**config.mk**
```make
export PLATFORM = asap7
export DESIGN_NAME = reg_file_2r1w_flat
export DESIGN_NICKNAME = d
export VERILOG_FILES = /design/src/rtl/reg_file_2r1w_if.sv /design/src/rtl/reg_file_2r1w.sv /design/src/flat_wrapper.sv
export SDC_FILE = /design/constraint.sdc
export NUM_CORES = 2
export LEC_CHECK = 0
export ABC_CLOCK_PERIOD_IN_PS = 7400
export BUFFER_PORTS_ARGS = -buffer_cell BUFx4_ASAP7_75t_R
export CAP_MARGIN = 10
export CORE_MARGIN = 2
export CORE_UTILIZATION = 57
export CORNER = WC
export CTS_CLUSTER_DIAMETER = 50
export DETAILED_ROUTE_END_ITERATION = 16
export PLACE_DENSITY_LB_ADDON = 0.3
export SLEW_MARGIN = 40
export SYNTH_ARGS = -nofsm -noshare
export SYNTH_HDL_FRONTEND = slang
export SYNTH_SLANG_ARGS = --single-unit
```
**constraint.sdc**
```tcl
# times in ps, capacitances in fF
create_clock -name clk -period 7400 [get_ports clk]
set_input_delay 740 -clock clk [delete_from_list [all_inputs] [get_ports clk]]
set_output_delay 740 -clock clk [all_outputs]
set_load 5 [all_outputs]
```
**src/rtl/reg_file_2r1w_if.sv**
```systemverilog
// Bus bundle for the 2-read/1-write register file: write port, two read ports, debug counter.
// The master drives addresses and write data; the slave (register file) returns read data.
interface reg_file_2r1w_if #(
    parameter int DATA_WIDTH = 32,
    parameter int ADDR_WIDTH = 5
);
    logic                  wr_en;
    logic [ADDR_WIDTH-1:0] wr_addr;
    logic [DATA_WIDTH-1:0] wr_data;
    logic [ADDR_WIDTH-1:0] rd_addr1;
    logic [ADDR_WIDTH-1:0] rd_addr2;
    logic [DATA_WIDTH-1:0] rd_data1;
    logic [DATA_WIDTH-1:0] rd_data2;
    logic [7:0]            wr_count;

    modport master (
        output wr_en, wr_addr, wr_data, rd_addr1, rd_addr2,
        input  rd_data1, rd_data2, wr_count
    );

    modport slave (
        input  wr_en, wr_addr, wr_data, rd_addr1, rd_addr2,
        output rd_data1, rd_data2, wr_count
    );
endinterface

```
**src/rtl/reg_file_2r1w.sv**
```systemverilog
// 32x32 register file, two combinational read ports with write-through bypass,
// r0 hardwired to zero, saturating debug count of committed writes.
module reg_file_2r1w_rd #(
    parameter int DATA_WIDTH = 32,
    parameter int ADDR_WIDTH = 5
) (
    input  logic                                       i_reset,
    input  logic                                       i_wr_en,
    input  logic [ADDR_WIDTH-1:0]                      i_wr_addr,
    input  logic [DATA_WIDTH-1:0]                      i_wr_data,
    input  logic [ADDR_WIDTH-1:0]                      i_rd_addr,
    input  logic [(2**ADDR_WIDTH)-1:0][DATA_WIDTH-1:0] i_regs,
    output logic [DATA_WIDTH-1:0]                      o_rd_data
);
    // Index 0 and reset force zero before any bypass is considered.
    always_comb begin
        o_rd_data = '0;
        if (!i_reset && (i_rd_addr != '0)) begin
            if (i_wr_en && (i_wr_addr == i_rd_addr))
                o_rd_data = i_wr_data;
            else
                o_rd_data = i_regs[i_rd_addr];
        end
    end
endmodule

module reg_file_2r1w #(
    parameter int DATA_WIDTH = 32,
    parameter int ADDR_WIDTH = 5
) (
    input  logic              clk,
    input  logic              reset,
    reg_file_2r1w_if.slave    bus
);
    localparam int NREG  = 2**ADDR_WIDTH;
    localparam int NRD   = 2;

    logic [NREG-1:0][DATA_WIDTH-1:0] r_regs;
    logic [7:0]                      r_wr_count;
    logic                            w_commit;
    logic [NRD-1:0][ADDR_WIDTH-1:0]  w_rd_addr;
    logic [NRD-1:0][DATA_WIDTH-1:0]  w_rd_data;

    assign w_commit = bus.wr_en && (bus.wr_addr != '0);

    // r_regs[0] is only ever written by reset, so it stays zero.
    always_ff @(posedge clk or posedge reset) begin
        if (reset) begin
            r_regs     <= '0;
            r_wr_count <= '0;
        end else if (w_commit) begin
            r_regs[bus.wr_addr] <= bus.wr_data;
            if (r_wr_count != 8'hFF)
                r_wr_count <= r_wr_count + 8'd1;
        end
    end

    assign w_rd_addr[0] = bus.rd_addr1;
    assign w_rd_addr[1] = bus.rd_addr2;

    for (genvar g = 0; g < NRD; g++) begin : g_rd
        reg_file_2r1w_rd #(
            .DATA_WIDTH (DATA_WIDTH),
            .ADDR_WIDTH (ADDR_WIDTH)
        ) u_rd (
            .i_reset   (reset),
            .i_wr_en   (bus.wr_en),
            .i_wr_addr (bus.wr_addr),
            .i_wr_data (bus.wr_data),
            .i_rd_addr (w_rd_addr[g]),
            .i_regs    (r_regs),
            .o_rd_data (w_rd_data[g])
        );
    end

    assign bus.rd_data1 = w_rd_data[0];
    assign bus.rd_data2 = w_rd_data[1];
    assign bus.wr_count = r_wr_count;
endmodule
```
**src/flat_wrapper.sv**
```systemverilog
// flat-port wrapper written by rule: the top's interface ports become plain ports
module reg_file_2r1w_flat 
#(
    parameter int DATA_WIDTH = 32,
    parameter int ADDR_WIDTH = 5
)
  (clk, reset, bus_wr_en, bus_wr_addr, bus_wr_data, bus_rd_addr1, bus_rd_addr2, bus_rd_data1, bus_rd_data2, bus_wr_count);
  reg_file_2r1w_if #(.DATA_WIDTH(DATA_WIDTH), .ADDR_WIDTH(ADDR_WIDTH)) bus_i ();
  input  logic clk;
  input  logic reset;
  input wire logic [$bits(bus_i.wr_en)-1:0] bus_wr_en;
  input wire logic [$bits(bus_i.wr_addr)-1:0] bus_wr_addr;
  input wire logic [$bits(bus_i.wr_data)-1:0] bus_wr_data;
  input wire logic [$bits(bus_i.rd_addr1)-1:0] bus_rd_addr1;
  input wire logic [$bits(bus_i.rd_addr2)-1:0] bus_rd_addr2;
  output wire logic [$bits(bus_i.rd_data1)-1:0] bus_rd_data1;
  output wire logic [$bits(bus_i.rd_data2)-1:0] bus_rd_data2;
  output wire logic [$bits(bus_i.wr_count)-1:0] bus_wr_count;
  assign bus_i.wr_en = bus_wr_en;
  assign bus_i.wr_addr = bus_wr_addr;
  assign bus_i.wr_data = bus_wr_data;
  assign bus_i.rd_addr1 = bus_rd_addr1;
  assign bus_i.rd_addr2 = bus_rd_addr2;
  assign bus_rd_data1 = bus_i.rd_data1;
  assign bus_rd_data2 = bus_i.rd_data2;
  assign bus_wr_count = bus_i.wr_count;
  reg_file_2r1w #(.DATA_WIDTH(DATA_WIDTH), .ADDR_WIDTH(ADDR_WIDTH)) u_core (.clk(clk), .reset(reset), .bus(bus_i));
endmodule
```
==> out/qor.yml <==
synth:
  ys_ff_latch: 1000
  async_flop_share_pct: 100
  synthTopCellsByArea: "DFFASRHQNx1 40%, OA21x2 13%, NAND2x1 13%, OA211x2 9.2%, AO21x1 5.2%"
  netlist.top_cell.by_area: "DFFASRHQNx1"
  yosysWarnings: 1
  synthTopCellsByCount: "1419 x NAND2x1, 1220 x OA21x2, 1000 x DFFASRHQNx1"
  syn_inst: 7065
  synth.top_cell.area_share_pct: 40.0
  ys.flop_type: "DFFASRHQNx1"
  postSynthAreaPerCell_um2: 0.134
  synth_most_common_cell: "NAND2x1"
  synth_cell_type_count: 38
  synth_area_um2: 947
  yosysSeqAreaShare_pct: 40.0
floorplan:
  rows: 150
  io_pins: 122
  die_h_um: 44.8
  die_w_um: 44.8
  die-area_um2: 2000
  start_util_pct: 57.5
  core_area_um2: 1650
worst_setup_path:
  worstPathCellList: "BUFx12 > BUFx5 > BUFx16f > BUFx3 > BUFx10 > BUFx12 > BUFx3 > BUFx10 > BUFx10 > NAND2x1 > OA211x2 > OA21x2 > OR4x1 > AO32x1 > OA21x2 > BUFx4"
  end_kind: "output port"
  worst-setup-path-type: "input pin to output port"
  slowest_stage: "BUFx3"
  required_ps: 6660
  crit_fanout: 37
  critPathMostFrequentCell: "BUFx10"
  startpoint_type: "input pin"
  arrival_ps: 1542
  slowest_delay_ps: 62
detailed_routing:
  via_count: 77300
  drc: 0
  wl_per_cell_um: 3.59
  viasPerCell: 9.29
  drt_iter0_markers: 2642
  ant_nets: 0
  drtPass1Iterations: 6
  totalWireLength_mm: 29.9
final_layout:
  final_area_um2: 1050
  drive_above_1_share_pct: 38.2
  instances_no_fill: 8321
  num_antenna_cells: 0
  utilization_pct: 63.8
  nNetsFinal: 7949
  syn_to_final_growth_pct: 11.0
pwr:
  power_mw: 0.418
  ir_drop_uv: 238
  power_per_cell_area_nw_per_um2: 398
  leakage_nw: 10800
sta:
  setup_viol: 0
  holdWs_ps: 89.1
  slew_headroom_pct: 0.0982
  fin_tns_setup_ps: 0
  worst_pin_slew_ps: 320
  max_freq_ghz: 0.438
  period_share_pct: 30.8
  drv_slew: 0
  finalHoldViolCount: 0
  period_needed_ps: 2282
  rsz0062_at_grt: "false"
  skew_ps: 8.20
  worst_slack_ps: 5118
global_routing:
  grt_use_total_pct: 17.1
  grt_pass1_vias: 64800
  grt_overflow: 0
  grt_max_degree: 78
  grt_pass1_wl_mm: 42.0
clocking:
  htreeDepth: 2
  clk_pin_slew_ps: 24
  cts_buffers: 57
  root_buffer: "BUFx8"
  clock_path_buffers: 3
  post-cts-setup-buffer-count: 0
  cts_resized: 0
  cts_tree: "done"
  cts_hold_buf: 0
  clock_latency_ps: 170
  cts.sinks: 1000
placement:
  dp_hpwl_mm: 19.0
  dp.cells: 8141
  postPlaceCellArea_um2: 1010
  gp_congestion: 0.606
  io_buffer_count: 121
  dp_slack_ps: 5112
job:
  cap_violations: 0
run_status:
  status: "finished clean"
worst_hold_path:
  hold_path.class: "flop to flop"
cells in the final DEF, fill, tap and decap left out, types with 73 or more instances in the layout:
cell type / Yosys / routed
AO32x1: 73 / 73
BUFx16f: 0 / 126
BUFx3: 85 / 74
OR2x2: 165 / 165
AND2x2: 225 / 225
BUFx4: 0 / 123
DFFASRHQNx1: 1000 / 1000
INVx1: 401 / 393
OR3x1: 90 / 90
OA211x2: 746 / 746
AO21x1: 563 / 563
NAND2x1: 1419 / 1419
TIEHIx1: 1 / 1000
AOI211x1: 149 / 149
OR4x1: 106 / 106
OA21x2: 1220 / 1220
metal layers:
metal | GRT usage, % | routed length, um | up-vias
M4 | 6.20 | 6060 | 986
M5 | 4.48 | 1280 | 63
M2 | 38.1 | 7970 | 42300
M7 | 0.146 | 37 | -
M6 | 0 | 47 | 16
M3 | 35.0 | 14500 | 8898
M1 | - | - | 25100
sequential cells by signal (all words and copies together), names as in the netlist:
register	flops
u_core.bus.wr_count	8
u_core.r_regs	992
kinds of logic (layout without fill, tap and decap cells):
group                  after synthesis  after routing  share of synthesized area (%)
AO/OA/AOI/OAI                     2844           2844                           32.6
XOR/XNOR                            10             10                          0.172
buffers and inverters             1153           1034                           8.02
flip-flops                        1000           1000                           40.0
other                                1           1000                        0.00462
AND/OR/NAND/NOR                   2057           2057                           19.2
path summary, 6_finish.rpt:
check                                  startpoint                     end  slack (ps)  depth (start not counted)
max                               bus_rd_addr2[0]         bus_rd_data2[6]        5118                         16
min                            u_core.r_regs[549]      u_core.r_regs[549]          89                          1
max reg2reg                u_core.bus.wr_count[3]  u_core.bus.wr_count[4]        6996                          5
min reg2reg                    u_core.r_regs[549]      u_core.r_regs[549]          89                          1
max in group asynchronous                   reset      u_core.r_regs[763]        6143                         12
min in group asynchronous                   reset      u_core.r_regs[646]         613                          2
layout make-up:
cell class,count,area (um^2)
fillers,8376,596
multi-input cells,4911,492
flip-flops and latches,1000,379
repair buffers,524,82.1
tie cells,1000,43.7
clock buffers,91,22.9
inverters,405,18.3
well taps,376,11.0
clock inverters,14,2.06
worst max-delay path: cells and delay by family:
family	cells	cell delay, ps
buffers and inverters	10	496
AOI/OAI and AO/OA	4	190
and+or+nand+nor	2	72
report_power, final:
group,switching (mW),internal (mW)
logic,0.0585,0.0755
clock network,0.0466,0.0520
registers,0.0231,0.151
total,0.128,0.279
No activity file was read; power rests on OpenSTA's default activity.
